Note: the PDK is modified. The flow below ran on ASAP7 with modified .lib files, in which the cells' delays, pin capacitances and power were randomly rescaled. The results are therefore not those of the original ASAP7. The other PDK files (.lef, .gds, wire RC) are unchanged.

<file path="src/rtl/mem_stage.sv">
// Memory access stage: decodes size/alignment, runs a single-outstanding data
// memory handshake, and aligns store data and load results to the 64-bit bus.
module mem_stage #(
    parameter int REG_WIDTH    = 64,
    parameter int REG_COUNT    = 32,
    parameter int WB_Ctrl_bits = 5
) (
    input  logic                         clk,
    input  logic                         rst,
    // EX/MEM side
    input  logic                         valid_in,
    input  logic                         mem_read,
    input  logic                         mem_write,
    input  logic [2:0]                   funct3,
    input  logic [REG_WIDTH-1:0]         ALU_res_in,
    input  logic [REG_WIDTH-1:0]         store_data,
    input  logic [$clog2(REG_COUNT)-1:0] rd_addr_in,
    input  logic [WB_Ctrl_bits-1:0]      WB_Ctrl_in,
    // data memory
    output logic                         dmem_req,
    output logic                         dmem_we,
    output logic [REG_WIDTH-1:0]         dmem_addr,
    output logic [63:0]                  dmem_wdata,
    output logic [7:0]                   dmem_wstrb,
    input  logic                         dmem_ready,
    input  logic [63:0]                  dmem_rdata,
    // MEM/WB side
    output logic                         valid_out,
    output logic [WB_Ctrl_bits-1:0]      WB_Ctrl_out,
    output logic [REG_WIDTH-1:0]         mem_read_data_out,
    output logic [REG_WIDTH-1:0]         ALU_res_out,
    output logic [$clog2(REG_COUNT)-1:0] rd_addr_out,
    output logic                         mem_exc,
    output logic                         stall_out
);

    localparam int RD_W = $clog2(REG_COUNT);

    typedef enum logic [1:0] {
        S_IDLE = 2'd0,
        S_REQ  = 2'd1,
        S_DONE = 2'd2
    } state_t;

    // Byte-lane pattern of an access of the given size, starting at lane 0.
    function automatic logic [7:0] size_strb(input logic [2:0] f3);
        logic [7:0] s;
        case (f3)
            3'b000, 3'b100: s = 8'h01;
            3'b001, 3'b101: s = 8'h03;
            3'b010, 3'b110: s = 8'h0F;
            3'b011:         s = 8'hFF;
            default:        s = 8'h00;
        endcase
        return s;
    endfunction

    function automatic logic is_fault(input logic rd_op, input logic wr_op,
                                      input logic [2:0] f3, input logic [2:0] off);
        logic f;
        case (f3)
            3'b000, 3'b100: f = 1'b0;
            3'b001, 3'b101: f = off[0];
            3'b010, 3'b110: f = |off[1:0];
            3'b011:         f = |off;
            default:        f = 1'b1;
        endcase
        return f | (rd_op & wr_op);
    endfunction

    function automatic logic [63:0] byte_mask(input logic [7:0] strb);
        logic [63:0] m;
        m = 64'h0;
        for (int i = 0; i < 8; i++) begin
            m[8*i +: 8] = {8{strb[i]}};
        end
        return m;
    endfunction

    // raw is already shifted so the addressed byte sits in lane 0.
    function automatic logic [63:0] load_extend(input logic [2:0] f3, input logic [63:0] raw);
        logic [63:0] v;
        case (f3)
            3'b000:  v = {{56{raw[7]}},  raw[7:0]};
            3'b001:  v = {{48{raw[15]}}, raw[15:0]};
            3'b010:  v = {{32{raw[31]}}, raw[31:0]};
            3'b011:  v = raw;
            3'b100:  v = {56'h0, raw[7:0]};
            3'b101:  v = {48'h0, raw[15:0]};
            3'b110:  v = {32'h0, raw[31:0]};
            default: v = 64'h0;
        endcase
        return v;
    endfunction

    state_t                   r_state;
    state_t                   w_next;
    logic                     r_is_load;
    logic                     r_is_store;
    logic [2:0]               r_funct3;
    logic [REG_WIDTH-1:0]     r_addr;
    logic [REG_WIDTH-1:0]     r_store_data;
    logic [RD_W-1:0]          r_rd;
    logic [WB_Ctrl_bits-1:0]  r_wb_ctrl;
    logic [63:0]              r_load_data;

    logic                     w_mem_op;
    logic                     w_fault;
    logic                     w_accept;
    logic [2:0]               w_off;
    logic [7:0]               w_strb;
    logic [63:0]              w_wdata;
    logic [63:0]              w_load_ext;

    assign w_mem_op   = mem_read | mem_write;
    assign w_fault    = is_fault(mem_read, mem_write, funct3, ALU_res_in[2:0]);
    assign w_accept   = (r_state == S_IDLE) && valid_in && w_mem_op && !w_fault && !rst;
    assign w_off      = r_addr[2:0];
    assign w_strb     = size_strb(r_funct3) << w_off;
    assign w_wdata    = (64'(r_store_data) & byte_mask(size_strb(r_funct3))) << {w_off, 3'b000};
    assign w_load_ext = load_extend(r_funct3, dmem_rdata >> {w_off, 3'b000});

    // State register, request latches and load-data capture.
    always_ff @(posedge clk or posedge rst) begin
        if (rst) begin
            r_state      <= S_IDLE;
            r_is_load    <= 1'b0;
            r_is_store   <= 1'b0;
            r_funct3     <= 3'b000;
            r_addr       <= '0;
            r_store_data <= '0;
            r_rd         <= '0;
            r_wb_ctrl    <= '0;
            r_load_data  <= 64'h0;
        end else begin
            r_state <= w_next;
            if (w_accept) begin
                r_is_load    <= mem_read;
                r_is_store   <= mem_write;
                r_funct3     <= funct3;
                r_addr       <= ALU_res_in;
                r_store_data <= store_data;
                r_rd         <= rd_addr_in;
                r_wb_ctrl    <= WB_Ctrl_in;
            end
            if ((r_state == S_REQ) && dmem_ready && r_is_load) begin
                r_load_data <= w_load_ext;
            end
        end
    end

    // Next-state and all stage outputs; reset holds every output quiet.
    always_comb begin
        w_next            = r_state;
        valid_out         = 1'b0;
        WB_Ctrl_out       = '0;
        mem_read_data_out = '0;
        ALU_res_out       = '0;
        rd_addr_out       = '0;
        mem_exc           = 1'b0;
        stall_out         = 1'b0;
        dmem_req          = 1'b0;
        dmem_we           = 1'b0;
        dmem_addr         = '0;
        dmem_wdata        = 64'h0;
        dmem_wstrb        = 8'h00;
        if (rst) begin
            w_next = S_IDLE;
        end else begin
            case (r_state)
                S_IDLE: begin
                    if (!valid_in) begin
                        w_next = S_IDLE;
                    end else if (!w_mem_op) begin
                        valid_out   = 1'b1;
                        WB_Ctrl_out = WB_Ctrl_in;
                        ALU_res_out = ALU_res_in;
                        rd_addr_out = rd_addr_in;
                    end else if (w_fault) begin
                        // Exception squashes writeback; address kept for the trap handler.
                        valid_out   = 1'b1;
                        mem_exc     = 1'b1;
                        ALU_res_out = ALU_res_in;
                        rd_addr_out = rd_addr_in;
                    end else begin
                        stall_out = 1'b1;
                        w_next    = S_REQ;
                    end
                end
                S_REQ: begin
                    dmem_req   = 1'b1;
                    stall_out  = 1'b1;
                    dmem_we    = r_is_store;
                    dmem_addr  = {r_addr[REG_WIDTH-1:3], 3'b000};
                    if (r_is_store) begin
                        dmem_wstrb = w_strb;
                        dmem_wdata = w_wdata;
                    end else begin
                        dmem_wstrb = 8'h00;
                        dmem_wdata = 64'h0;
                    end
                    if (dmem_ready) begin
                        w_next = S_DONE;
                    end else begin
                        w_next = S_REQ;
                    end
                end
                S_DONE: begin
                    valid_out   = 1'b1;
                    WB_Ctrl_out = r_wb_ctrl;
                    ALU_res_out = r_addr;
                    rd_addr_out = r_rd;
                    if (r_is_load) begin
                        mem_read_data_out = REG_WIDTH'(r_load_data);
                    end else begin
                        mem_read_data_out = '0;
                    end
                    w_next = S_IDLE;
                end
                default: begin
                    w_next = S_IDLE;
                end
            endcase
        end
    end

endmodule
</file>
<file path="config.mk">
export PLATFORM = asap7
export DESIGN_NAME = mem_stage
export DESIGN_NICKNAME = d
export VERILOG_FILES = /design/src/rtl/mem_stage.sv
export SDC_FILE = /design/constraint.sdc
export NUM_CORES = 1
export LEC_CHECK = 0
export BC_NLDM_LIB_FILES = /design/modified/asap7sc7p5t_AO_RVT_FF_nldm_211120.lib /design/modified/asap7sc7p5t_INVBUF_RVT_FF_nldm_220122.lib /design/modified/asap7sc7p5t_OA_RVT_FF_nldm_211120.lib /design/modified/asap7sc7p5t_SIMPLE_RVT_FF_nldm_211120.lib /design/modified/asap7sc7p5t_SEQ_RVT_FF_nldm_220123.lib
export BUFFER_PORTS_ARGS = -buffer_cell BUFx3_ASAP7_75t_R
export CAP_MARGIN = 40
export CORE_MARGIN = 0.75
export CORE_UTILIZATION = 55
export CORNER = BC
export DETAILED_ROUTE_END_ITERATION = 8
export GPL_TIMING_DRIVEN = 0
export PLACE_DENSITY = 0.84
export SYNTH_ARGS = -nofsm -noshare
export SYNTH_HDL_FRONTEND = slang
export SYNTH_SLANG_ARGS = --single-unit
</file>
<file path="constraint.sdc">
# times in ps, capacitances in fF
create_clock -name clk -period 1770 [get_ports clk]
set_clock_uncertainty 20 [all_clocks]
set_input_delay 177 -clock clk [delete_from_list [all_inputs] [get_ports clk]]
set_output_delay 177 -clock clk [all_outputs]
set_load 5 [all_outputs]
</file>
<file path="asap7_excerpts/config.mk">
# From asap7/config.mk (excerpt)
# The design's config.mk overrides what is set with ?=.
export DONT_USE_CELLS          = *x1p*_ASAP7* *xp*_ASAP7*
export DONT_USE_CELLS          += SDF* ICG*
export IO_PLACER_H             ?= M4
export IO_PLACER_V             ?= M5
export MIN_ROUTING_LAYER       ?= M2
export MIN_CLK_ROUTING_LAYER   ?= M4
export MAX_ROUTING_LAYER       ?= M7
</file>
<file path="asap7_excerpts/tech.lef">
# From asap7/lef/asap7_tech_1x_201209.lef (excerpt)
LAYER M1
  TYPE ROUTING ;
  DIRECTION VERTICAL ;
  PITCH 0.036 ;
  WIDTH 0.018 ;
END M1
LAYER M2
  TYPE ROUTING ;
  DIRECTION HORIZONTAL ;
  WIDTH 0.018 ;
  PITCH 0.045 0.036 ;
END M2
LAYER M3
  TYPE ROUTING ;
  DIRECTION VERTICAL ;
  PITCH 0.036 ;
  WIDTH 0.018 ;
END M3
LAYER M4
  TYPE ROUTING ;
  DIRECTION HORIZONTAL ;
  PITCH 0.048 ;
  WIDTH 0.024 ;
END M4
LAYER M5
  TYPE ROUTING ;
  DIRECTION VERTICAL ;
  PITCH 0.048 ;
  WIDTH 0.024 ;
END M5
LAYER M6
  TYPE ROUTING ;
  DIRECTION HORIZONTAL ;
  PITCH 0.064 ;
  WIDTH 0.032 ;
END M6
LAYER M7
  TYPE ROUTING ;
  DIRECTION VERTICAL ;
  PITCH 0.064 ;
  WIDTH 0.032 ;
  TYPE ROUTING ;
  DIRECTION VERTICAL ;
END M7
# From asap7/lef/asap7sc7p5t_28_R_1x_220121a.lef (excerpt)
SITE asap7sc7p5t
  CLASS CORE ;
  SIZE 0.054 BY 0.270 ;
END asap7sc7p5t
</file>
<file path="asap7_excerpts/setRC.tcl">
# From asap7/setRC.tcl (excerpt)
# kohm/um and fF/um, for estimates until the routed wires are extracted.
set_layer_rc -layer M2 -resistance 4.62311E-02 -capacitance 1.84542E-01
set_layer_rc -layer M3 -resistance 3.63251E-02 -capacitance 1.53955E-01
set_layer_rc -layer M4 -resistance 2.03083E-02 -capacitance 1.89434E-01
set_layer_rc -layer M5 -resistance 1.93005E-02 -capacitance 1.71593E-01
set_layer_rc -layer M6 -resistance 1.18619E-02 -capacitance 1.76146E-01
set_layer_rc -layer M7 -resistance 1.25311E-02 -capacitance 1.47030E-01
set_wire_rc -signal -resistance 3.23151E-02 -capacitance 1.73323E-01
set_wire_rc -clock -resistance 5.13971E-02 -capacitance 1.44549E-01
</file>
<file path="asap7_excerpts/modified/cells.lib">
/* modified .lib: these are not the original PDK's values */
/* An excerpt, not the whole library; the values are the modified ones that the flow read. It holds,
   for a selection of cell families, the type with the most instances after synthesis of the first
   run. It also covers part of the worst setup path after synthesis of the first run. Delay tables
   are given for some arcs of that path, cut to the rows and columns near its slews and loads. Of an
   arc's conditions, only those that set its delay on the path are kept. The other tables are
   samples, cut to their first index points. Units and nominal conditions, the same in each file,
   are given once. Other cells, attributes and tables are omitted. */
/* /design/modified/asap7sc7p5t_AO_RVT_FF_nldm_211120.lib (modified) */
library (asap7sc7p5t_AO_RVT_FF_nldm_211120) {
  delay_model : table_lookup;
  capacitive_load_unit (1,ff);
  leakage_power_unit : "1pW";
  time_unit : "1ps";
  voltage_unit : "1V";
  nom_voltage : 0.77;
  lu_table_template (delay_template_7x7_x1) {
    variable_1 : input_net_transition;
    variable_2 : total_output_net_capacitance;
  }
  cell (AO22x1_ASAP7_75t_R) {
    area : 0.13122;
    leakage_power () {
      value : 159.568;
    }
    pin (Y) {
      direction : output;
      function : "(A1 * A2) + (B1 * B2)";
      timing () {
        related_pin : "A1";
        timing_sense : positive_unate;
        timing_type : combinational;
        cell_rise (delay_template_7x7_x1) {
          index_1 ("5, 10, 20");
          index_2 ("0.72, 1.44, 2.88");
          values ( \
            "17.3674, 20.1445, 24.9367", \
            "18.4435, 21.217, 26.0091", \
            "20.4767, 23.2633, 28.0623" \
          );
        }
      }
    }
    pin (A1) {
      direction : input;
      capacitance : 0.54796;
    }
    pin (A2) {
      direction : input;
      capacitance : 0.595443;
    }
    pin (B1) {
      direction : input;
      capacitance : 0.580122;
    }
    pin (B2) {
      direction : input;
      capacitance : 0.61529;
    }
  }
}
/* /design/modified/asap7sc7p5t_INVBUF_RVT_FF_nldm_220122.lib (modified) */
library (asap7sc7p5t_INVBUF_RVT_FF_nldm_211120) {
  lu_table_template (delay_template_7x7_x1) {
    variable_1 : input_net_transition;
    variable_2 : total_output_net_capacitance;
  }
  cell (BUFx2_ASAP7_75t_R) {
    area : 0.0729;
    leakage_power () {
      value : 192.223;
    }
    pin (Y) {
      direction : output;
      function : "A";
      timing () {
        related_pin : "A";
        timing_sense : positive_unate;
        timing_type : combinational;
        cell_fall (delay_template_7x7_x1) {
          index_1 ("10, 20, 40");
          index_2 ("5.76, 11.52, 23.04");
          values ( \
            "16.6147, 22.0972, 32.7414", \
            "19.093, 24.5421, 35.1804", \
            "23.0533, 28.5741, 39.2259" \
          );
        }
      }
    }
    pin (A) {
      direction : input;
      capacitance : 0.571272;
    }
  }
  cell (BUFx3_ASAP7_75t_R) {
    area : 0.08748;
    pin (Y) {
      direction : output;
      function : "A";
      timing () {
        related_pin : "A";
        timing_sense : positive_unate;
        timing_type : combinational;
        cell_fall (delay_template_7x7_x1) {
          index_1 ("5, 10");
          index_2 ("2.88, 5.76, 11.52");
          values ( \
            "10.8907, 13.0367, 16.8268", \
            "12.1666, 14.3072, 18.0989" \
          );
        }
      }
    }
    pin (A) {
      direction : input;
      capacitance : 0.686578;
    }
  }
  cell (INVx1_ASAP7_75t_R) {
    area : 0.04374;
    leakage_power () {
      value : 70.451;
    }
    pin (Y) {
      direction : output;
      function : "!A";
      timing () {
        related_pin : "A";
        timing_sense : negative_unate;
        timing_type : combinational;
        cell_rise (delay_template_7x7_x1) {
          index_1 ("5, 10");
          index_2 ("23.04, 46.08");
          values ( \
            "70.8289, 137.703", \
            "72.5731, 139.546" \
          );
        }
      }
    }
    pin (A) {
      direction : input;
      capacitance : 0.96404;
    }
  }
}
/* /design/modified/asap7sc7p5t_OA_RVT_FF_nldm_211120.lib (modified) */
library (asap7sc7p5t_OA_RVT_FF_nldm_211120) {
  lu_table_template (delay_template_7x7_x1) {
    variable_1 : input_net_transition;
    variable_2 : total_output_net_capacitance;
  }
  power_lut_template (power_template_7x7_x1) {
    variable_1 : input_transition_time;
    variable_2 : total_output_net_capacitance;
  }
  cell (OA21x2_ASAP7_75t_R) {
    area : 0.10206;
    leakage_power () {
      value : 230.866;
    }
    pin (Y) {
      direction : output;
      function : "(A1 * B) + (A2 * B)";
      internal_power () {
        related_pin : "B";
        when : "(!A1 * A2)";
        rise_power (power_template_7x7_x1) {
          index_1 ("5, 10");
          index_2 ("1.44, 2.88, 5.76");
          values ( \
            "0.170247, 0.178126, 0.186905", \
            "0.165621, 0.172977, 0.182223" \
          );
        }
      }
    }
    pin (A1) {
      direction : input;
      capacitance : 0.612173;
    }
    pin (A2) {
      direction : input;
      capacitance : 0.642005;
    }
    pin (B) {
      direction : input;
      capacitance : 0.629958;
    }
  }
  cell (OAI21x1_ASAP7_75t_R) {
    area : 0.11664;
    pin (Y) {
      direction : output;
      function : "(!A1 * !A2) + (!B)";
      timing () {
        related_pin : "B";
        timing_sense : negative_unate;
        timing_type : combinational;
        when : "(!A1 * A2)";
        cell_fall (delay_template_7x7_x1) {
          index_1 ("40, 80");
          index_2 ("0.72, 1.44, 2.88");
          values ( \
            "16.7052, 20.4327, 26.7128", \
            "20.9702, 25.627, 33.9622" \
          );
        }
      }
    }
    pin (A1) {
      direction : input;
      capacitance : 1.22682;
    }
    pin (A2) {
      direction : input;
      capacitance : 1.06813;
    }
    pin (B) {
      direction : input;
      capacitance : 1.3651;
    }
  }
}
/* /design/modified/asap7sc7p5t_SIMPLE_RVT_FF_nldm_211120.lib (modified) */
library (asap7sc7p5t_SIMPLE_RVT_FF_nldm_250407) {
  lu_table_template (delay_template_7x7) {
    variable_1 : input_net_transition;
    variable_2 : total_output_net_capacitance;
  }
  power_lut_template (power_template_7x7) {
    variable_1 : input_transition_time;
    variable_2 : total_output_net_capacitance;
  }
  cell (AND2x2_ASAP7_75t_R) {
    area : 0.08748;
    cell_leakage_power : 117.892;
    leakage_power () {
      value : 117.892;
    }
    pin (Y) {
      direction : output;
      function : "(A * B)";
    }
    pin (A) {
      direction : input;
      capacitance : 0.605114;
    }
    pin (B) {
      direction : input;
      capacitance : 0.617402;
    }
  }
  cell (AND4x1_ASAP7_75t_R) {
    area : 0.10206;
    pin (Y) {
      direction : output;
      function : "(A * B * C * D)";
      timing () {
        related_pin : "C";
        timing_sense : positive_unate;
        timing_type : combinational;
        cell_rise (delay_template_7x7) {
          index_1 ("80, 160, 320");
          index_2 ("2.88, 5.76");
          values ( \
            "42.3646, 52.1749", \
            "48.7324, 58.7035", \
            "58.3548, 68.7523" \
          );
        }
      }
    }
    pin (A) {
      direction : input;
      capacitance : 0.703621;
    }
    pin (B) {
      direction : input;
      capacitance : 0.656829;
    }
    pin (C) {
      direction : input;
      capacitance : 0.654959;
    }
    pin (D) {
      direction : input;
      capacitance : 0.67416;
    }
  }
  cell (NAND2x1_ASAP7_75t_R) {
    area : 0.08748;
    cell_leakage_power : 122.678;
    leakage_power () {
      value : 122.678;
    }
    pin (Y) {
      direction : output;
      function : "(!A) + (!B)";
      timing () {
        related_pin : "A";
        timing_sense : negative_unate;
        timing_type : combinational;
        cell_rise (delay_template_7x7) {
          index_1 ("10, 20");
          index_2 ("2.88, 5.76");
          values ( \
            "18.852, 28.291", \
            "23.0797, 32.5358" \
          );
        }
      }
      internal_power () {
        related_pin : "B";
        rise_power (power_template_7x7) {
          index_1 ("5, 10, 20");
          index_2 ("0.72, 1.44");
          values ( \
            "0.214963, 0.235024", \
            "0.196059, 0.213464", \
            "0.189376, 0.199788" \
          );
        }
      }
    }
    pin (A) {
      direction : input;
      capacitance : 1.41346;
    }
    pin (B) {
      direction : input;
      capacitance : 1.41552;
    }
  }
  cell (NOR2x1_ASAP7_75t_R) {
    area : 0.08748;
    cell_leakage_power : 83.0299;
    leakage_power () {
      value : 83.0299;
    }
    pin (Y) {
      direction : output;
      function : "(!A * !B)";
      timing () {
        related_pin : "A";
        timing_sense : negative_unate;
        timing_type : combinational;
        cell_rise (delay_template_7x7) {
          index_1 ("5, 10, 20");
          index_2 ("0.72, 1.44");
          values ( \
            "7.55087, 9.65316", \
            "8.90717, 11.0766", \
            "10.6545, 13.241" \
          );
        }
      }
    }
    pin (A) {
      direction : input;
      capacitance : 1.20928;
    }
    pin (B) {
      direction : input;
      capacitance : 1.22565;
    }
  }
  cell (OR2x2_ASAP7_75t_R) {
    area : 0.08748;
    pin (Y) {
      direction : output;
      function : "(A) + (B)";
      timing () {
        related_pin : "B";
        timing_sense : positive_unate;
        timing_type : combinational;
        cell_fall (delay_template_7x7) {
          index_1 ("10, 20, 40");
          index_2 ("1.44, 2.88");
          values ( \
            "25.1563, 28.6376", \
            "29.4578, 32.9196", \
            "36.0052, 39.5933" \
          );
        }
      }
    }
    pin (A) {
      direction : input;
      capacitance : 0.574119;
    }
    pin (B) {
      direction : input;
      capacitance : 0.572042;
    }
  }
  cell (OR3x1_ASAP7_75t_R) {
    area : 0.08748;
    cell_leakage_power : 136.877;
    leakage_power () {
      value : 136.877;
    }
    pin (Y) {
      direction : output;
      function : "(A) + (B) + (C)";
    }
    pin (A) {
      direction : input;
      capacitance : 0.653695;
    }
    pin (B) {
      direction : input;
      capacitance : 0.613187;
    }
    pin (C) {
      direction : input;
      capacitance : 0.646268;
    }
  }
  cell (TIEHIx1_ASAP7_75t_R) {
    area : 0.04374;
    cell_leakage_power : 0.925385;
    leakage_power () {
      value : 0.925385;
    }
    pin (H) {
      direction : output;
      function : "1";
    }
  }
  cell (XNOR2x2_ASAP7_75t_R) {
    area : 0.16038;
    cell_leakage_power : 192.956;
    leakage_power () {
      value : 192.956;
    }
    pin (Y) {
      direction : output;
      function : "(A * B) + (!A * !B)";
      timing () {
        related_pin : "A";
        timing_sense : non_unate;
        timing_type : combinational;
        cell_rise (delay_template_7x7) {
          index_1 ("5, 10");
          index_2 ("1.44, 2.88");
          values ( \
            "24.675, 27.3732", \
            "26.0499, 28.7546" \
          );
        }
      }
    }
    pin (A) {
      direction : input;
      capacitance : 1.30951;
    }
    pin (B) {
      direction : input;
      capacitance : 1.22735;
    }
  }
}
/* /design/modified/asap7sc7p5t_SEQ_RVT_FF_nldm_220123.lib (modified) */
library (asap7sc7p5t_SEQ_RVT_FF_nldm_220123) {
  lu_table_template (delay_template_7x7) {
    variable_1 : input_net_transition;
    variable_2 : total_output_net_capacitance;
  }
  power_lut_template (passive_power_template_7x1) {
    variable_1 : input_transition_time;
  }
  cell (DFFASRHQNx1_ASAP7_75t_R) {
    area : 0.37908;
    leakage_power () {
      value : 360.368;
    }
    pin (QN) {
      direction : output;
      function : "IQN";
      timing () {
        related_pin : "CLK";
        timing_sense : non_unate;
        timing_type : rising_edge;
        cell_rise (delay_template_7x7) {
          index_1 ("5, 10, 20");
          index_2 ("0.72, 1.44");
          values ( \
            "38.4217, 42.0948", \
            "39.9974, 43.681", \
            "42.8135, 46.4976" \
          );
        }
      }
    }
    pin (CLK) {
      direction : input;
      capacitance : 0.639003;
      internal_power () {
        when : "(!D * !RESETN * !SETN * !QN)";
        rise_power (passive_power_template_7x1) {
          index_1 ("5, 10");
          values ( \
            "0.438195, 0.431855" \
          );
        }
      }
    }
    pin (D) {
      direction : input;
      capacitance : 0.791755;
    }
    pin (RESETN) {
      direction : input;
      capacitance : 1.01969;
    }
    pin (SETN) {
      direction : input;
      capacitance : 1.47886;
    }
    ff (IQN,IQNN) {
      clear : "!SETN";
      clocked_on : "CLK";
      next_state : "!D";
      preset : "!RESETN";
    }
  }
}
</file>
Results with the modified .lib:
* The excerpt's cells in the synthesized netlist of the first run
** Cells by type
- NAND2x1 :: number 252, total area 22.045 µm²
- DFFASRHQNx1 :: number 209, total area 79.228 µm²
- INVx1 :: number 161, total area 7.042 µm²
- OA21x2 :: number 157, total area 16.023 µm²
- BUFx2 :: number 150, total area 10.935 µm²
- AND2x2 :: number 142, total area 12.422 µm²
- AO22x1 :: number 110, total area 14.434 µm²
- NOR2x1 :: number 94, total area 8.223 µm²
- OAI21x1 :: number 46, total area 5.365 µm²
- OR3x1 :: number 17, total area 1.487 µm²
- BUFx3 :: number 14, total area 1.225 µm²
- AND4x1 :: number 9, total area 0.919 µm²
- OR2x2 :: number 4, total area 0.350 µm²
- XNOR2x2 :: number 1, total area 0.160 µm²
- TIEHIx1 :: number 1, total area 0.044 µm²
- other types (19) :: number 371, total area 41.174 µm²
- total :: number 1738, total area 221.077 µm²

* Slew, load and delay along the worst setup path after synthesis of the first run
Ideal clock, no wire load.
** Start of the path
- Path kind :: input to output
- Input arrival :: 177.0 ps
** Arc by arc
- INVx1 :: pins A to Y, edge in and out fall to rise, input slew 0.0 ps, output load 214.46 fF, cell delay 623.9 ps
- AND4x1 :: pins C to Y, edge in and out rise to rise, input slew 1407.4 ps, output load 5.54 fF, cell delay 136.0 ps
- OAI21x1 :: pins B to Y, edge in and out rise to fall, input slew 62.7 ps, output load 0.57 fF, cell delay 18.2 ps
- OR2x2 :: pins B to Y, edge in and out fall to fall, input slew 22.5 ps, output load 0.69 fF, cell delay 28.5 ps
- BUFx3 :: pins A to Y, edge in and out fall to fall, input slew 9.1 ps, output load 5.25 fF, cell delay 13.7 ps
- BUFx3 :: pins A to Y, edge in and out fall to fall, input slew 9.5 ps, output load 6.52 fF, cell delay 14.7 ps
- BUFx2 :: pins A to Y, edge in and out fall to fall, input slew 11.0 ps, output load 7.87 fF, cell delay 18.9 ps
- NAND2x1 :: pins A to Y, edge in and out fall to rise, input slew 17.7 ps, output load 5.00 fF, cell delay 29.1 ps
** End of the path
- Arrival time :: 1059.9 ps
- Required time :: 1573.0 ps
- Slack :: 513.1 ps

Results with the modified .lib:
==> summary.txt, run 1 <==
Pwr
  – Leak pwr: 336 nW
  – Maximum vdd ir drop: 0.981 mV
  – Total power per unit cell area: 3410 nW/µm²

CTS
  – Clock insertion delay at the later pin of the skew report: 61 ps
  – Clock tree sinks: 209
  – Clock transition time at the flip-flop clock pins of the worst setup and hold paths: 10 ps
  – Total clock buffers created by CTS: 28
  – Clock buffer depth: 3
  – CTS tree: built
  – Cell at the root of the clock tree: BUFx4_ASAP7_75t_R
  – Htree depth: 1
  – Number of gates given a new drive strength after cts: 0
  – Hold-fix buffers at CTS: 0
  – Total setup buffers inserted after CTS: 0

Logic synthesis
  – Top_reg_cell synth: DFFASRHQNx1_ASAP7_75t_R
  – Synth top area cells: DFFASRHQNx1_ASAP7_75t_R, NAND2x1_ASAP7_75t_R, OA21x2_ASAP7_75t_R
  – Post-synthesis sequential element count: 209
  – Ys Warns: 1
  – Top-area cell type share of the netlist area: 35.8%
  – Leading cell types by count after synthesis: NAND2x1_ASAP7_75t_R, DFFASRHQNx1_ASAP7_75t_R, INVx1_ASAP7_75t_R, OA21x2_ASAP7_75t_R, BUFx2_ASAP7_75t_R
  – Cell variety after synth: 34
  – Share of synthesized area occupied by flip-flops and latches: 35.8%
  – Synthesized area: 221 µm²
  – Post-Syn Area per Cell: 0.127 µm²
  – Post-synthesis async set-or-reset flop share: 100%
  – Most area-hungry cell type in the Yosys netlist: DFFASRHQNx1_ASAP7_75t_R
  – Gate count of the mapped netlist: 1,738
  – Library cell with the highest instance count after synthesis: NAND2x1_ASAP7_75t_R

Critical path
  – Most prevalent standard cell on the critical path: BUFx3_ASAP7_75t_R
  – Launch instance of the worst register-to-register path: r_addr[1]
  – Highest net fanout along the worst path: 52
  – CP Capture Type: output pin
  – Number of buffers and inverters on the critical path: 7
  – Cells along the critical path: BUFx3 -> INVx4 -> BUFx16f -> AND4x1 -> OAI21x1 -> OR2x2 -> BUFx3 -> BUFx3 -> BUFx2 -> NAND2x1 -> BUFx3
  – Required @ worst endpoint: 1573 ps
  – Worst path max stage delay: 48 ps
  – Register-to-Register Setup Slack: 1461 ps
  – RR Endpoint: r_load_data[32]
  – Data arrival at the endpoint of the critical path: 445 ps
  – CP startpoint kind: primary input
  – R2r worst-path depth: 9
  – CP Class: in -> out
  – Crit path max-delay cell type: AND4x1_ASAP7_75t_R
  – Top Family by Delay on Critical Path: buffers and inverters

Placement
  – Area post-placement: 278 µm²
  – Pre-CTS setup slack: 1124 ps
  – Dpl hpwl: 5910 µm
  – Number of buffers added on ports: 485
  – Cells after DPL: 2,584
  – Placer Congestion: 0.686

Detailed routing
  – Post-detailed-route wirelength per cell: 2.74 µm
  – Drt pass-1 iters: 5
  – Final WL: 7230 µm
  – Antenna-violating nets left: 0
  – Number of design-rule violations left by the first detailed-router iteration: 558
  – Vias after detailed routing: 20,786
  – Post-detailed-route DRC marker count: 0
  – Vias per cell: 7.89

Floorplanning
  – FP Rows: 74
  – Core footprint: 400 µm²
  – Area of the die: 464 µm²
  – Initial cell density of the core: 55.2%
  – Die Span X: 21.5 µm
  – Vertical die dimension: 21.5 µm
  – I/O pin cnt: 490

STA
  – Fin crit share: 36.3%
  – Minimum clock period: 642 ps
  – Max transition margin: 47.3%
  – Endpoints failing hold: 0
  – Maximum clock frequency: 1560 MHz
  – Measured slew at the worst slew-check pin: 168 ps
  – TNS Setup: 0 ps
  – Worst Slack Setup Final: 1128 ps
  – Final Slew Violations: 0
  – Number of failing setup endpoints in the final timing report: 0
  – Setup repair after global routing missed its margin: false

Global routing
  – M3 Resource Use GR: 35.4%
  – First-pass GRT wire length: 10,400 µm
  – M2 routing resource usage after global routing: 39.2%
  – Via count of the first global-routing pass: 18,987
  – M4 Track Usage GR: 6.84%
  – Gr busiest metal: M2
  – Largest net degree at the start of global routing: 59
  – Total gr overflow: 0
  – Total routing usage reported by global routing: 18.1%

Min path
  – Worst min-delay path endpoint: r_load_data[19]
  – Type of the most critical hold path: reg -> reg
  – Hold path startpoint: r_load_data[19]
  – Hold Path Stages: 1

Cells and area
  – Antenna fix cells: 0
  – Share of cells above drive strength 1: 44.6%
  – Number of cells in the finished layout apart from fillers: 2,633
  – Layout Nets: 2,677
  – Post-route design area: 285 µm²
  – Area grow syn2layout: 28.9%

Run
  – Max-Cap Viols: 0

Status
  – Result of the run: finished, final reports clean
-- sequential cells by signal (all words and copies together), names as in the netlist --
name and flops:
r_addr 64, r_store_data 64, r_load_data 64, r_is_load 1
r_state 2, r_is_store 1, r_wb_ctrl 5, r_rd 5
r_funct3 3
-- metrics by stage --
stage | utilization (%) | total power [mW] | hold slack [ps]
floorplan | - | 0.722 | 23.1
global placement | 69.2 | 0.797 | 24.3
detailed placement | 69.5 | 0.794 | 24.6
CTS | 71.2 | 0.963 | 24.8
global route | 71.2 | 0.989 | 25.7
finish | 71.2 | 0.971 | 24.5
-- metal layers --
layer  vias up  wire length (µm)  share of wire [%]
M1        7200                 -                  -
M2       10768              2080                 29
M3        2309              3330                 46
M4         499              1260                 17
M5           6               553                7.7
M6           4                 4              0.055
M7           -                 1              0.014
-- kinds of logic (layout without fill, tap and decap cells) --
kind of cell / count (synthesis) / after routing / synth area share (%)
and+or+nand+nor: 578 / 578 / 23.0
xor gates and xnor gates: 1 / 1 / 0.0725
other: 2 / 212 / 0.0396
DFF: 209 / 209 / 35.8
buffers and inverters: 332 / 869 / 9.04
AOI/OAI and AO/OA: 616 / 616 / 32.0
-- layout by cell type, fill, tap and decap left out, types with 54 or more instances in the layout --
cell / n
BUFx3_ASAP7_75t_R: 506
NAND2x1_ASAP7_75t_R: 252
DFFASRHQNx1_ASAP7_75t_R: 209
TIEHIx1_ASAP7_75t_R: 209
INVx1_ASAP7_75t_R: 160
OA21x2_ASAP7_75t_R: 157
BUFx2_ASAP7_75t_R: 150
AND2x2_ASAP7_75t_R: 142
AO22x1_ASAP7_75t_R: 110
NOR2x1_ASAP7_75t_R: 94
AO21x1_ASAP7_75t_R: 86
OA211x2_ASAP7_75t_R: 80
AOI22x1_ASAP7_75t_R: 56
AND3x1_ASAP7_75t_R: 54
-- power breakdown --
group	switching (mW)	internal, mW	leakage, nW
logic	0.229	0.168	275
registers	0.0686	0.332	48.4
clock network	0.0796	0.0930	12.8
-- worst max path at each step --
stage	start	endpoint	slack, ps	depth (start not counted)
finish	rst	stall_out	1128	11
global route	rst	stall_out	1114	11
CTS	rst	stall_out	1122	11
detailed placement	rst	stall_out	1124	11
global placement	rst	stall_out	387	10
floorplan	rst	stall_out	513	8
-- area by class of cell --
type / count / area [µm²]
tap: 148 / 4.32
clock buffer: 43 / 6.46
inverter: 163 / 7.25
fill: 2216 / 115
sequential: 209 / 79.2
buffer: 169 / 12.8
tie: 212 / 9.27
multi-input combinational: 1195 / 122
clock inverter: 6 / 0.394
timing repair buffer: 488 / 43.4
Power figures use the tool's default switching activity.
==> inputs of run 2 (changes only) <==
--- a/config.mk
+++ b/config.mk
@@ -9,11 +9,11 @@
 export BUFFER_PORTS_ARGS = -buffer_cell BUFx3_ASAP7_75t_R
 export CAP_MARGIN = 40
 export CORE_MARGIN = 0.75
-export CORE_UTILIZATION = 55
+export CORE_UTILIZATION = 54
 export CORNER = BC
 export DETAILED_ROUTE_END_ITERATION = 8
 export GPL_TIMING_DRIVEN = 0
-export PLACE_DENSITY = 0.84
+export PLACE_DENSITY = 0.83
 export SYNTH_ARGS = -nofsm -noshare
 export SYNTH_HDL_FRONTEND = slang
 export SYNTH_SLANG_ARGS = --single-unit
==> constraint.sdc (replaced) <==
# times in ps, capacitances in fF
create_clock -name clk -period 605 [get_ports clk]
set_clock_uncertainty 20 [all_clocks]
set_input_delay 60.5 -clock clk [delete_from_list [all_inputs] [get_ports clk]]
set_output_delay 60.5 -clock clk [all_outputs]
set_load 5 [all_outputs]
Results with the modified .lib:
==> run 2 against run 1 <==
  * Sequential power rose to 2.9 times the previous value
  * Clock power grew to 3.0 times the previous value
  * Worst setup slack worse by 950 ps
  * Combinational power grew to 3.0 times the previous value
  * Total power grew to 3.0 times the previous value
  * First-iteration DRC count is 2.9% lower
  * Register-to-register slack got worse by 1200 ps
  * Final cell count up 5.6%
  * Critical path type is now reg -> out
  * Largest cell class unchanged
==> summary.txt, run 2 (same netlist as run 1, synthesis figures left out) <==
Status
  – Result of the run: finished, final reports clean

STA
  – Max transition margin: 57.7% (+10 points)
  – Minimum clock period: 427 ps
  – Maximum clock frequency: 2340 MHz
  – Fin crit share: 70.5%
  – Endpoints failing hold: 0 (unchanged)
  – Number of failing setup endpoints in the final timing report: 0 (unchanged)
  – Final Slew Violations: 0 (unchanged)
  – Measured slew at the worst slew-check pin: 135 ps (-33.1 ps)
  – TNS Setup: 0 ps (unchanged)
  – Setup repair after global routing missed its margin: false

Pwr
  – Total power: 2.88 mW (+200%)
  – Total power per unit cell area: 9750 nW/µm² (+190%)
  – Maximum vdd ir drop: 2.84 mV (+190%)
  – Leak pwr: 350 nW (+4.3%)

Cells and area
  – Post-route design area: 296 µm² (+3.8%)
  – Number of cells in the finished layout apart from fillers: 2,780 (+5.6%)
  – Most common library cell in the layout ignoring fill and taps: BUFx3_ASAP7_75t_R
  – Layout Nets: 2,821 (+5.4%)
  – Most frequent cells in the layout: BUFx3_ASAP7_75t_R, BUFx2_ASAP7_75t_R, NAND2x1_ASAP7_75t_R
  – Antenna fix cells: 0 (unchanged)
  – Area grow syn2layout: 33.8%
  – Final design utilization: 73.3% (+2.1 points)
  – Largest registers in the final layout: r_addr (64), r_load_data (64), r_store_data (64)
  – Share of cells above drive strength 1: 47.7% (+3.1 points)

Placement
  – Area post-placement: 278 µm² (about the same)
  – Cells after DPL: 2,584 (unchanged)
  – Dpl hpwl: 5910 µm (about the same)
  – Number of buffers added on ports: 485 (unchanged)
  – Placer Congestion: 0.677 (-1.4%)

Min path
  – Hold path startpoint: ALU_res_in[0]
  – Type of the most critical hold path: in -> reg

Critical path
  – CP Launch Point: r_addr[1]
  – Crit path max-delay cell type: DFFASRHQNx1_ASAP7_75t_R
  – Required @ worst endpoint: 525 ps (-1048 ps)
  – Cells along the critical path: BUFx6f -> BUFx2 -> BUFx2 -> BUFx2 -> BUFx2 -> BUFx2 -> BUFx2 -> BUFx2 -> AND3x1 -> BUFx3
  – Data arrival at the endpoint of the critical path: 346 ps (-99 ps)
  – CP Class: reg -> out
  – Number of buffers and inverters on the critical path: 9 (+2)
  – Most prevalent standard cell on the critical path: BUFx2_ASAP7_75t_R
  – Top Family by Delay on Critical Path: buffers and inverters
  – CP Capture Type: output pin
  – CP startpoint kind: flip-flop
  – Worst path max stage delay: 44 ps (-4 ps)
  – Highest net fanout along the worst path: 10 (-81%)
  – Launch instance of the worst register-to-register path: r_addr[1]

CTS
  – Clock insertion delay at the later pin of the skew report: 60 ps (-2 ps)
  – Clock transition time at the flip-flop clock pins of the worst setup and hold paths: 10 ps (about the same)
  – Clock buffer depth: 3 (unchanged)
  – Htree depth: 1 (unchanged)
  – Cell at the root of the clock tree: BUFx4_ASAP7_75t_R
  – Clock tree sinks: 209 (unchanged)
  – CTS tree: built
  – Total clock buffers created by CTS: 28 (unchanged)
  – Number of gates given a new drive strength after cts: 0 (unchanged)

Global routing
  – Total gr overflow: 0 (unchanged)
  – Largest net degree at the start of global routing: 69 (+17%)
  – Via count of the first global-routing pass: 19,631 (+3.4%)
  – First-pass GRT wire length: 11,000 µm (+5.7%)
  – Total routing usage reported by global routing: 18.4% (+0.28 points)

Detailed routing
  – Number of design-rule violations left by the first detailed-router iteration: 542 (-2.9%)
  – M3 WL: 3500 µm (+5.3%)
  – Post-detailed-route wirelength per cell: 2.70 µm (-1.5%)
  – WL M2: 2230 µm (+7.2%)
  – Post-detailed-route DRC marker count: 0 (unchanged)
  – Vias after detailed routing: 21,746 (+4.6%)
  – Drt pass-1 iters: 4 (-1)
  – Final WL: 7520 µm (+4.0%)
  – Vias per cell: 7.82 (-0.91%)
  – Total length of routed M4 wires: 1300 µm (+3.7%)
  – Antenna-violating nets left: 0 (unchanged)

Run
  – Max-Cap Viols: 0 (unchanged)

Floorplanning
  – Area of the die: 472 µm² (+1.7%)
  – Core footprint: 404 µm² (+0.81%)
  – I/O pin cnt: 490 (unchanged)
  – Die Span X: 21.7 µm (+0.86%)
  – Vertical die dimension: 21.7 µm (+0.86%)
  – FP Rows: 74 (unchanged)
  – Initial cell density of the core: 54.8% (-0.44 points)
run 2: final cells by class:
| type | count | area, µm² |
|---|---|---|
| plain buffers | 169 | 12.8 |
| repair buffers | 632 | 53.9 |
| tie cells | 212 | 9.27 |
| fillers | 2048 | 108 |
| clock inverters | 5 | 0.292 |
| flip-flops and latches | 209 | 79.2 |
| inverters | 163 | 7.28 |
| well taps | 148 | 4.32 |
| clock buffers | 47 | 6.90 |
| multi-input cells | 1195 | 122 |
run 2: final timing paths:
path	end	slack, ps	cells past startpoint
worst max-delay path	dmem_wdata[14]	178	10
worst min-delay path	r_addr[0]	5	2
worst max register to register	r_load_data[33]	294	9
worst min register to register	r_load_data[25]	25	1
max in group asynchronous	r_load_data[29]	455	6
min in group asynchronous	r_state[1]	11	4
run 2: where the power goes:
group / internal, mW / leakage, nW / switching (mW)
sequential: 0.972 / 48.4 / 0.204
combinational: 0.507 / 289 / 0.681
clock: 0.287 / 13.4 / 0.231
run 2: timing repair:
item,4_1_cts,5_1_grt
hold buffers,136,8
hold endpoints to repair,174,8
setup buffers,0,0
run 2: through the flow:
stage	hold WS, ps	worst slack [ps]
floorplan	23.1	54.1
global placement	24.4	-6.29
detailed placement	24.5	233
CTS	0.0758	185
global route	1.62	172
finish	4.68	178
run 2: layer usage:
metal / track usage, % / share of wire, % / vias up
M4: 7.82 / 17 / 515
M2: 39.9 / 30 / 11264
M6: 0 / 0.067 / 4
M7: 0 / 0 / -
M5: 6.78 / 6.3 / 10
M3: 36.2 / 47 / 2462
M1: - / - / 7491
==> inputs of run 3 (changes only) <==
--- a/config.mk
+++ b/config.mk
@@ -5,15 +5,16 @@
 export SDC_FILE = /design/constraint.sdc
 export NUM_CORES = 1
 export LEC_CHECK = 0
+export ABC_AREA = 1
 export BC_NLDM_LIB_FILES = /design/modified/asap7sc7p5t_AO_RVT_FF_nldm_211120.lib /design/modified/asap7sc7p5t_INVBUF_RVT_FF_nldm_220122.lib /design/modified/asap7sc7p5t_OA_RVT_FF_nldm_211120.lib /design/modified/asap7sc7p5t_SIMPLE_RVT_FF_nldm_211120.lib /design/modified/asap7sc7p5t_SEQ_RVT_FF_nldm_220123.lib
 export BUFFER_PORTS_ARGS = -buffer_cell BUFx3_ASAP7_75t_R
 export CAP_MARGIN = 40
 export CORE_MARGIN = 0.75
-export CORE_UTILIZATION = 54
+export CORE_UTILIZATION = 50
 export CORNER = BC
 export DETAILED_ROUTE_END_ITERATION = 8
 export GPL_TIMING_DRIVEN = 0
-export PLACE_DENSITY = 0.83
+export PLACE_DENSITY = 0.79
 export SYNTH_ARGS = -nofsm -noshare
 export SYNTH_HDL_FRONTEND = slang
 export SYNTH_SLANG_ARGS = --single-unit
==> constraint.sdc (replaced) <==
# times in ps, capacitances in fF
create_clock -name clk -period 380 [get_ports clk]
set_clock_uncertainty 20 [all_clocks]
set_input_delay 38 -clock clk [delete_from_list [all_inputs] [get_ports clk]]
set_output_delay 38 -clock clk [all_outputs]
set_load 5 [all_outputs]
Results with the modified .lib:
==> run 3 against run 2 <==
  * Largest power group unchanged
  * Synthesized cell count increased by 24%
  * First-iteration DRC count decreased by 7.6%
  * Worst setup slack got worse by 170 ps
  * Critical path type unchanged
  * Largest cell class unchanged
  * Sequential power increased by 54%
  * Register-to-register slack got worse by 200 ps
  * Die area increased by 20%
  * Critical endpoint is now dmem_wdata[50]
  * Utilization decreased by 3.6 points
  * Clock power increased by 47%
==> summary.txt, run 3 <==
Detailed routing
  – Post-detailed-route DRC marker count: 0 (unchanged)
  – Vias after detailed routing: 25,514 (+17%)
  – Number of design-rule violations left by the first detailed-router iteration: 501 (-7.6%)
  – Final WL: 8720 µm (+16%)
  – Vias per cell: 7.36 (-5.9%)
  – Post-detailed-route wirelength per cell: 2.51 µm (-7.1%)
  – Drt pass-1 iters: 4 (unchanged)
  – Antenna-violating nets left: 0 (unchanged)

Logic synthesis
  – Post-Syn Area per Cell: 0.116 µm² (-9.0%)
  – Top-area cell type share of the netlist area: 31.9% (-4.0 points)
  – Leading cell types by count after synthesis: INVx1_ASAP7_75t_R, AO21x1_ASAP7_75t_R, OAI21x1_ASAP7_75t_R, DFFASRHQNx1_ASAP7_75t_R, AND3x1_ASAP7_75t_R
  – Library cell with the highest instance count after synthesis: INVx1_ASAP7_75t_R
  – Share of synthesized area occupied by flip-flops and latches: 31.9% (-4.0 points)
  – Ys Warns: 1 (unchanged)
  – Gate count of the mapped netlist: 2,149 (+24%)
  – Most area-hungry cell type in the Yosys netlist: DFFASRHQNx1_ASAP7_75t_R
  – Post-synthesis sequential element count: 209 (unchanged)
  – Synth top area cells: DFFASRHQNx1_ASAP7_75t_R, AO21x1_ASAP7_75t_R, OAI21x1_ASAP7_75t_R
  – Synthesized area: 249 µm² (+12%)
  – Post-synthesis async set-or-reset flop share: 100% (unchanged)
  – Cell variety after synth: 33 (-2.9%)
  – Top_reg_cell synth: DFFASRHQNx1_ASAP7_75t_R

Floorplanning
  – Die Span X: 23.8 µm (+9.5%)
  – Core footprint: 493 µm² (+22%)
  – Area of the die: 566 µm² (+20%)
  – Vertical die dimension: 23.8 µm (+9.5%)
  – I/O pin cnt: 490 (unchanged)
  – Initial cell density of the core: 50.5% (-4.3 points)
  – FP Rows: 82 (+11%)

Critical path
  – Required @ worst endpoint: 322 ps (-202 ps)
  – Data arrival at the endpoint of the critical path: 315 ps (-31 ps)
  – R2r worst-path depth: 9 (unchanged)
  – CP Capture Type: output pin
  – Launch instance of the worst register-to-register path: r_addr[0]
  – Highest net fanout along the worst path: 10 (unchanged)
  – CP startpoint kind: flip-flop
  – RR Endpoint: r_load_data[52]
  – CP Class: reg -> out
  – Register-to-Register Setup Slack: 97 ps (-197 ps)
  – CP Launch Point: r_addr[0]

CTS
  – Total clock buffers created by CTS: 14 (-50%)
  – Htree depth: 1 (unchanged)
  – Clock buffer depth: 3 (unchanged)
  – Clock tree sinks: 209 (unchanged)
  – Clock transition time at the flip-flop clock pins of the worst setup and hold paths: 20 ps (+10 ps)
  – CTS tree: built
  – Clock insertion delay at the later pin of the skew report: 52 ps (-8 ps)
  – Cell at the root of the clock tree: BUFx8_ASAP7_75t_R

Min path
  – Hold path startpoint: ALU_res_in[3]
  – Hold Path Stages: 6 (+4)
  – Worst min-delay path endpoint: r_addr[3]
  – Type of the most critical hold path: in -> reg

Pwr
  – Total power: 5.28 mW (+83%)
  – Maximum vdd ir drop: 5.77 mV (+100%)
  – Total power per unit cell area: 15,400 nW/µm² (+58%)
  – Leak pwr: 387 nW (+10%)

Cells and area
  – Share of cells above drive strength 1: 41.5% (-6.2 points)
  – Final design utilization: 69.7% (-3.6 points)
  – Number of cells in the finished layout apart from fillers: 3,468 (+25%)
  – Most frequent cells in the layout: BUFx2_ASAP7_75t_R, BUFx3_ASAP7_75t_R, INVx1_ASAP7_75t_R
  – Largest registers in the final layout: r_addr (64), r_load_data (64), r_store_data (64)
  – Most common library cell in the layout ignoring fill and taps: BUFx2_ASAP7_75t_R
  – Antenna fix cells: 0 (unchanged)
  – Area grow syn2layout: 38.1%
  – Post-route design area: 344 µm² (+16%)
  – Layout Nets: 3,507 (+24%)

STA
  – Max transition margin: 50.5% (-7.2 points)
  – Number of failing setup endpoints in the final timing report: 0 (unchanged)
  – Setup repair after global routing missed its margin: false
  – Worst hold slack across all endpoints: 0.756 ps (-3.93 ps)
  – Worst Slack Setup Final: 7.21 ps (-171 ps)
  – Endpoints failing hold: 0 (unchanged)
  – TNS Setup: 0 ps (unchanged)
  – Minimum clock period: 373 ps
  – Fin crit share: 98.1%
  – Maximum clock frequency: 2680 MHz
  – Final Slew Violations: 0 (unchanged)
  – Measured slew at the worst slew-check pin: 158 ps (+23.0 ps)

Placement
  – Dpl hpwl: 6600 µm (+12%)
  – Number of buffers added on ports: 486 (+0.21%)
  – Placer Congestion: 0.656 (-3.1%)
  – Area post-placement: 306 µm² (+10%)
  – Cells after DPL: 3,012 (+17%)
  – Pre-CTS setup slack: 40.6 ps (-193 ps)

Status
  – Result of the run: finished, final reports clean

Global routing
  – Total routing usage reported by global routing: 18.2% (-0.23 points)
  – Total gr overflow: 0 (unchanged)
  – First-pass GRT wire length: 12,900 µm (+17%)
  – Largest net degree at the start of global routing: 72 (+4.3%)
  – Via count of the first global-routing pass: 23,706 (+21%)

Run
  – Max-Cap Viols: 0 (unchanged)
## run 3: report_power, final
group          total (mW)  internal [mW]  switching [mW]
clock               0.763          0.392           0.372
sequential           1.82           1.57           0.254
combinational        2.69           1.03            1.67
total                5.28           2.99            2.29
## run 3: layout make-up
cell class / count / area, µm²
clock buffer: 21 / 5.25
sequential: 209 / 79.2
inverter: 357 / 15.8
clock inverter: 3 / 0.496
fill: 2445 / 149
multi-input combinational: 1391 / 138
buffer: 190 / 15.4
timing repair buffer: 921 / 75.0
tap: 164 / 4.78
tie: 212 / 9.27
## run 3: logic make-up after synthesis
group,share of synthesized area [%]
AOI/OAI and AO/OA,34.1
and+or+nand+nor,21.5
buffers and inverters,12.5
DFF,31.9
other,0.0352
## run 3: timing repair
action,CTS,global route
pin swaps,0,2
gates resized for setup,0,2
endpoints found under the setup margin,16,4
setup buffers,3,0
endpoints found under the hold margin,145,0
hold buffers,429,0
## run 3: worst max-delay path, cell delays in order (launching register included)
cell and delay [ps]:
DFFASRHQNx1_ASAP7_75t_R 50, BUFx12f_ASAP7_75t_R 16, BUFx4f_ASAP7_75t_R 15, BUFx3_ASAP7_75t_R 18, BUFx3_ASAP7_75t_R 20, BUFx3_ASAP7_75t_R 20, BUFx3_ASAP7_75t_R 25, AOI22x1_ASAP7_75t_R 23
NOR2x1_ASAP7_75t_R 14, OAI21x1_ASAP7_75t_R 19, OAI21x1_ASAP7_75t_R 16, BUFx3_ASAP7_75t_R 18
## run 3: how the worst max path moves through the flow
| stage | end | slack [ps] | depth (start not counted) |
|---|---|---|---|
| 2_1_floorplan | ALU_res_out[56] | 27 | 5 |
| 3_3_place_gp | ALU_res_out[58] | -23 | 7 |
| 3_5_place_dp | dmem_wdata[43] | 41 | 10 |
| 4_1_cts | dmem_wdata[42] | 6 | 11 |
| 5_1_grt | dmem_wdata[50] | 0.1 | 11 |
| 6_report | dmem_wdata[50] | 7 | 11 |
## run 3: per-layer routing
layer	share of wire, %	routed length (µm)	GRT usage, %	vias up
M6	0.17	15	0.202	0
M5	5.9	517	5.71	10
M3	49	4280	38.3	2699
M4	15	1340	5.89	502
M2	29	2560	38.6	13234
M7	0	0	0	-
M1	-	-	-	9069
